<file path="src/rtl/util_axis_xfifo_sync.sv">
// Single-clock AXI-Stream FIFO: RAM -> read register -> output register, FWFT.
// Optional packet gating (release only complete packets) and saturating occupancy count.
module util_axis_xfifo_sync #(
  parameter int FIFO_DEPTH  = 256,
  parameter int COUNT_WIDTH = 8,
  parameter int BUS_WIDTH   = 1,
  parameter int USER_WIDTH  = 1,
  parameter int DEST_WIDTH  = 1,
  parameter     RAM_TYPE    = "block",
  parameter bit PACKET_MODE = 1'b0,
  parameter bit COUNT_DELAY = 1'b1,
  parameter bit COUNT_ENA   = 1'b1
) (
  input  logic                     aclk,
  input  logic                     arst,
  input  logic                     s_axis_tvalid,
  output logic                     s_axis_tready,
  input  logic [BUS_WIDTH*8-1:0]   s_axis_tdata,
  input  logic [BUS_WIDTH-1:0]     s_axis_tkeep,
  input  logic                     s_axis_tlast,
  input  logic [USER_WIDTH-1:0]    s_axis_tuser,
  input  logic [DEST_WIDTH-1:0]    s_axis_tdest,
  output logic                     m_axis_tvalid,
  input  logic                     m_axis_tready,
  output logic [BUS_WIDTH*8-1:0]   m_axis_tdata,
  output logic [BUS_WIDTH-1:0]     m_axis_tkeep,
  output logic                     m_axis_tlast,
  output logic [USER_WIDTH-1:0]    m_axis_tuser,
  output logic [DEST_WIDTH-1:0]    m_axis_tdest,
  output logic [COUNT_WIDTH-1:0]   data_count
);

  localparam int AW      = $clog2(FIFO_DEPTH);
  localparam int W       = BUS_WIDTH * 8 + BUS_WIDTH + 1 + USER_WIDTH + DEST_WIDTH;
  localparam int LAST_IX = USER_WIDTH + DEST_WIDTH;

  localparam logic [AW-1:0] PTR_ONE  = {{(AW - 1){1'b0}}, 1'b1};
  localparam logic [AW:0]   OCC_ONE  = {{AW{1'b0}}, 1'b1};
  localparam logic [AW:0]   OCC_FULL = {1'b1, {AW{1'b0}}};

  logic [AW-1:0] wr_ptr, rd_ptr;
  logic [AW:0]   ram_cnt, occ, occ_next;
  logic          s1_valid, out_valid, ready_q;
  logic [W-1:0]  s_beat, s1_data, out_data;
  logic          wr_en, s1_load, out_load, out_take, pkt_ok;

  assign s_beat   = {s_axis_tdata, s_axis_tkeep, s_axis_tlast, s_axis_tuser, s_axis_tdest};
  assign wr_en    = s_axis_tvalid && ready_q;
  assign out_take = out_valid && pkt_ok && m_axis_tready;
  assign out_load = s1_valid && (!out_valid || out_take);
  assign s1_load  = (ram_cnt != '0) && (!s1_valid || out_load);

  always_comb begin
    occ_next = occ;
    case ({wr_en, out_take})
      2'b10:   occ_next = occ + OCC_ONE;
      2'b01:   occ_next = occ - OCC_ONE;
      default: occ_next = occ;
    endcase
  end

  // Storage carries no reset; the read register sits in front of the output stage.
  if (RAM_TYPE == "distributed") begin : g_ram_dist
    (* ram_style = "distributed" *) logic [W-1:0] mem [FIFO_DEPTH];
    always_ff @(posedge aclk) begin
      if (wr_en)   mem[wr_ptr] <= s_beat;
      if (s1_load) s1_data     <= mem[rd_ptr];
    end
  end else begin : g_ram_block
    (* ram_style = "block" *) logic [W-1:0] mem [FIFO_DEPTH];
    always_ff @(posedge aclk) begin
      if (wr_en)   mem[wr_ptr] <= s_beat;
      if (s1_load) s1_data     <= mem[rd_ptr];
    end
  end

  always_ff @(posedge aclk or posedge arst) begin
    if (arst) begin
      wr_ptr    <= '0;
      rd_ptr    <= '0;
      ram_cnt   <= '0;
      occ       <= '0;
      s1_valid  <= 1'b0;
      out_valid <= 1'b0;
      out_data  <= '0;
      ready_q   <= 1'b0;
    end else begin
      if (wr_en)   wr_ptr <= wr_ptr + PTR_ONE;
      if (s1_load) rd_ptr <= rd_ptr + PTR_ONE;
      case ({wr_en, s1_load})
        2'b10:   ram_cnt <= ram_cnt + OCC_ONE;
        2'b01:   ram_cnt <= ram_cnt - OCC_ONE;
        default: ram_cnt <= ram_cnt;
      endcase
      occ <= occ_next;
      if (s1_load)       s1_valid <= 1'b1;
      else if (out_load) s1_valid <= 1'b0;
      if (out_load) begin
        out_valid <= 1'b1;
        out_data  <= s1_data;
      end else if (out_take) begin
        out_valid <= 1'b0;
      end
      // Full is registered: a read while full frees a slot only from the next cycle.
      ready_q <= (occ_next != OCC_FULL);
    end
  end

  if (PACKET_MODE) begin : g_pkt
    logic [AW:0] pkt_cnt;
    logic        wr_last, rd_last;
    assign wr_last = wr_en && s_axis_tlast;
    assign rd_last = out_take && out_data[LAST_IX];
    always_ff @(posedge aclk or posedge arst) begin
      if (arst) pkt_cnt <= '0;
      else begin
        case ({wr_last, rd_last})
          2'b10:   pkt_cnt <= pkt_cnt + OCC_ONE;
          2'b01:   pkt_cnt <= pkt_cnt - OCC_ONE;
          default: pkt_cnt <= pkt_cnt;
        endcase
      end
    end
    assign pkt_ok = (pkt_cnt != '0);
  end else begin : g_nopkt
    assign pkt_ok = 1'b1;
  end

  if (COUNT_ENA) begin : g_cnt
    localparam int EW = (COUNT_WIDTH > AW + 1) ? COUNT_WIDTH : AW + 1;
    localparam logic [EW-1:0] CMAX = EW'({COUNT_WIDTH{1'b1}});
    logic [EW-1:0]          occ_ext;
    logic [COUNT_WIDTH-1:0] cnt_sat, cnt_q;
    assign occ_ext = EW'(occ);
    assign cnt_sat = (occ_ext > CMAX) ? COUNT_WIDTH'(CMAX) : COUNT_WIDTH'(occ_ext);
    always_ff @(posedge aclk or posedge arst) begin
      if (arst) cnt_q <= '0;
      else      cnt_q <= cnt_sat;
    end
    if (COUNT_DELAY) begin : g_dly
      logic [COUNT_WIDTH-1:0] dly_q;
      always_ff @(posedge aclk or posedge arst) begin
        if (arst) dly_q <= '0;
        else      dly_q <= cnt_q;
      end
      assign data_count = dly_q;
    end else begin : g_nodly
      assign data_count = cnt_q;
    end
  end else begin : g_nocnt
    assign data_count = '0;
  end

  assign s_axis_tready = ready_q;
  assign m_axis_tvalid = out_valid && pkt_ok;
  assign {m_axis_tdata, m_axis_tkeep, m_axis_tlast, m_axis_tuser, m_axis_tdest} = out_data;

endmodule

</file>
<file path="config.mk">
export PLATFORM = ihp-sg13g2
export DESIGN_NAME = util_axis_xfifo_sync
export DESIGN_NICKNAME = d
export VERILOG_FILES = /design/src/rtl/util_axis_xfifo_sync.sv
export SDC_FILE = /design/constraint.sdc
export NUM_CORES = 2
export LEC_CHECK = 0
export BUFFER_PORTS_ARGS = -buffer_cell sg13g2_buf_2
export CAP_MARGIN = 20
export CORE_MARGIN = 22
export CORE_UTILIZATION = 48
export DETAILED_ROUTE_END_ITERATION = 6
export PLACE_DENSITY_LB_ADDON = 0.3
export REMOVE_ABC_BUFFERS = 1
export SYNTH_ARGS = -nofsm -noshare
export SYNTH_HDL_FRONTEND = slang
export SYNTH_SLANG_ARGS = --single-unit
export TNS_END_PERCENT = 50
</file>
<file path="constraint.sdc">
create_clock -name aclk -period 1.7 [get_ports aclk]
set_clock_uncertainty 0.15 [all_clocks]
set_input_delay 0 -clock aclk [delete_from_list [all_inputs] [get_ports aclk]]
set_output_delay 0 -clock aclk [all_outputs]
set_load 0.01 [all_outputs]
</file>
==> impl_metrics.yaml <==
timing:
  setup_slack_ps: -643
  fin_crit_sh: 1.38
  final-max-slew-violation-count: 0
  fin_tns_setup_ps: -6800
  slew_headroom: 0.799
  worst_pin_slew_ps: 503
  finalSetupViolations: 27
  fin_crit_ps: 2340
  rsz0062_at_grt: "yes"
  drv_fanout: 4
  whs_ps: 41.3
  max_freq_mhz: 427
  hold_violations: 0
grt:
  grt_max_degree: 17
  grt_pass1_wl_um: 912000
  grt_use_total: 0.128
  grt_overflow: 0
  antenna_found_initial: 10
  grt_pass1_vias: 101702
die:
  fp.dieArea_mm2: 0.629
  die_y_um: 793
  tap_cells: 0
  coreArea_mm2: 0.561
  io_pins: 38
  initial_core_util: 0.481
  row_count: 198
  die_w_um: 793
synthesis:
  syn_inst: 9866
  synth.avg_cell_area_um2: 27.3
  yosysWarnings: 1
  ys_seq_area_frac: 0.572
  synth_area_mm2: 0.270
  ys_ff_latch: 3149
  yosysUniqueCellTypes: 41
layout:
  area_growth_pct: 26.7
  num-nets-final: 15136
  post-route-cell-area_mm2: 0.341
  drive_gt1_frac: 0.158
place:
  dpl_cell_area_mm2: 0.313
  hpwl_um: 498000
  portBuffers: 37
  gp_congestion: 0.505
setup_path:
  r2r_slack_ps: -640
  worstSetupEndpointType: "register"
  setup.worst_path.class: "register to register"
  timing.rr.end: "s1_data[11]"
  r2r-start: "rd_ptr[0]"
  required_ps: 1950
  max_stage_delay_ps: 330
  arrival_ps: 2590
  cp_max_fo: 5
  cp-start-kind: "register"
  cp_num_buf_inv: 5
  critical-path-top-delay-family: "compound AO/OA/AOI/OAI gates"
  worst_path_most_repeated_cell: "buf_16"
  ff2ff_path_depth: 13
  cpMaxStageDelayCell: "a221oi_1"
  path_cells: "buf_8, buf_16, buf_16, buf_16, mux4_1, mux2_1, nand2_2, o21ai_1, a221oi_1, a21oi_1, a221oi_1, buf_2, nor3_2"
route:
  drc: 0
  drt-total-wl_um: 649000
  wl_per_cell_um: 42.8
  ant_nets: 0
  via_per_inst: 6.28
  drtIter0Drc: 5749
  dr_total_vias: 95262
  dr.pass1.iters: 5
clock_tree:
  root_buffer: "buf_16"
  clk_latency_ps: 520
  path_clk_slew_ps: 30
  cts_tree: "done"
  cts_made_buffers: 463
  cts.sink_count: 3149
  cts_buffer_depth: 4
  htreeDepth: 6
pwr:
  power.density_mw_per_mm2: 708
  total_power_mw: 242
  p_leak_nw: 16600
  vdd_drop_max_mv: 19.7
outcome:
  status: "finished with violations"
  failed_checks: "fanout limit, setup timing"
hold_path:
  hold_depth: 0
  hold_start: "g_cnt.cnt_q[5]"
  hold_class: "register to register"
  min_to: "data_count[5]"
job:
  max-cap-violations: 0
-- Yosys cell counts (all sizes together) --
| cell type | n | area [µm²] |
|---|---|---|
| mux2 | 3168 | 57500 |
| dfrbpq | 3149 | 154000 |
| buf | 1112 | 13800 |
| mux4 | 742 | 28300 |
| o21ai | 244 | 2210 |
| nand2 | 242 | 1830 |
| nor2 | 240 | 1800 |
| nand2b | 233 | 2120 |
| nand3 | 160 | 1450 |
| a21oi | 104 | 943 |
| a221oi | 87 | 1260 |
| a22oi | 86 | 933 |
| nor3 | 68 | 762 |
| and2 | 37 | 337 |
| or2 | 33 | 299 |
| nand4 | 29 | 316 |
| xnor2 | 27 | 392 |
| nor2b | 26 | 247 |
| inv | 22 | 125 |
| nor4 | 15 | 185 |
| a21o | 11 | 142 |
| or3 | 9 | 114 |
| and3 | 7 | 88.9 |
| xor2 | 7 | 102 |
| or4 | 3 | 43.5 |
| and4 | 2 | 29.0 |
| nand3b | 2 | 25.4 |
| tiehi | 1 | 7.26 |
-- cells by family after synthesis --
group | share of synthesized area
buf+inv | 0.0516
simple gates | 0.0358
compound gates | 0.0204
mux | 0.318
xor+xnor | 0.00183
flops | 0.572
other cells | 0.0000269
-- registers in the layout (all words and copies together), names as in the netlist --
signal / count
s1_data: 12
wr_ptr: 8
g_ram_block.mem: 3072
rd_ptr: 8
g_cnt.occ_ext: 9
ram_cnt: 9
out_data: 12
data_count: 8
g_cnt.cnt_q: 8
out_valid: 1
s_axis_tready: 1
s1_valid: 1
-- where the power goes --
group / internal [mW] / switching (mW) / total [mW]
clock: 44.1 / 23.1 / 67.3
sequential: 108 / 2.22 / 110
combinational: 36.3 / 28.0 / 64.3
total: 188 / 53.4 / 242
-- per-stage QoR --
stage,worst slack (ps),cells,utilization
floorplan,-26960,11837,-
global placement,-932,14520,0.558
detailed placement,-939,14524,0.558
CTS,-604,15111,0.605
global route,-686,15173,0.609
finish,-643,15181,0.609
-- cell type report --
class	instances	area (µm²)
fillers	25424	219000
flip-flops and latches	3149	154000
multi-input cells	5582	102000
repair buffers	2818	38900
clock buffers	518	23500
tie cells	3084	22400
inverters	22	125
diodes	8	43.5
-- layer usage --
| metal | wire, µm | global-route usage |
|---|---|---|
| Metal2 | 328000 | 0.298 |
| Metal3 | 295000 | 0.213 |
| Metal4 | 23900 | 0.00569 |
| Metal5 | 2730 | 0.00110 |
-- worst max-delay path by stage --
stage | startpoint | end | depth (start not counted)
finish | rd_ptr[0] | s1_data[11] | 13
global route | rd_ptr[0] | s1_data[11] | 13
CTS | rd_ptr[0] | s1_data[11] | 13
detailed placement | rd_ptr[0] | s1_data[4] | 12
global placement | rd_ptr[0] | s1_data[11] | 14
floorplan | rd_ptr[0] | s1_data[9] | 8
-- placed cells by master (no fill, tap or decap), types with 8 or more instances in the layout --
cell / count
nand2b_2: 8
nor2_2: 119
nor3_1: 36
and2_1: 34
mux2_1: 3165
nand2b_1: 225
buf_1: 1196
dlygate4sd3_1: 23
nand2_1: 198
nor2b_1: 15
tiehi: 3084
buf_8: 567
a21oi_1: 84
antennanp: 8
or2_1: 28
nand4_1: 29
buf_4: 345
nor3_2: 32
a22oi_1: 86
buf_16: 662
nor4_2: 9
mux4_1: 742
a21oi_2: 20
o21ai_1: 244
nor2_1: 121
a221oi_1: 87
dfrbpq_2: 16
a21o_1: 9
nand3_1: 160
inv_1: 19
xnor2_1: 27
nand2_2: 44
buf_2: 543
nor2b_2: 11
dfrbpq_1: 3133
-- what timing repair did --
action,4_1_cts,5_1_grt
setup endpoints to repair,1941,1815
endpoints found under the hold margin,1638,0
resized for setup,321,247
hold buffers,23,0
pin swaps,60,98
setup buffers,54,71
(Power assumes the default switching activity.)
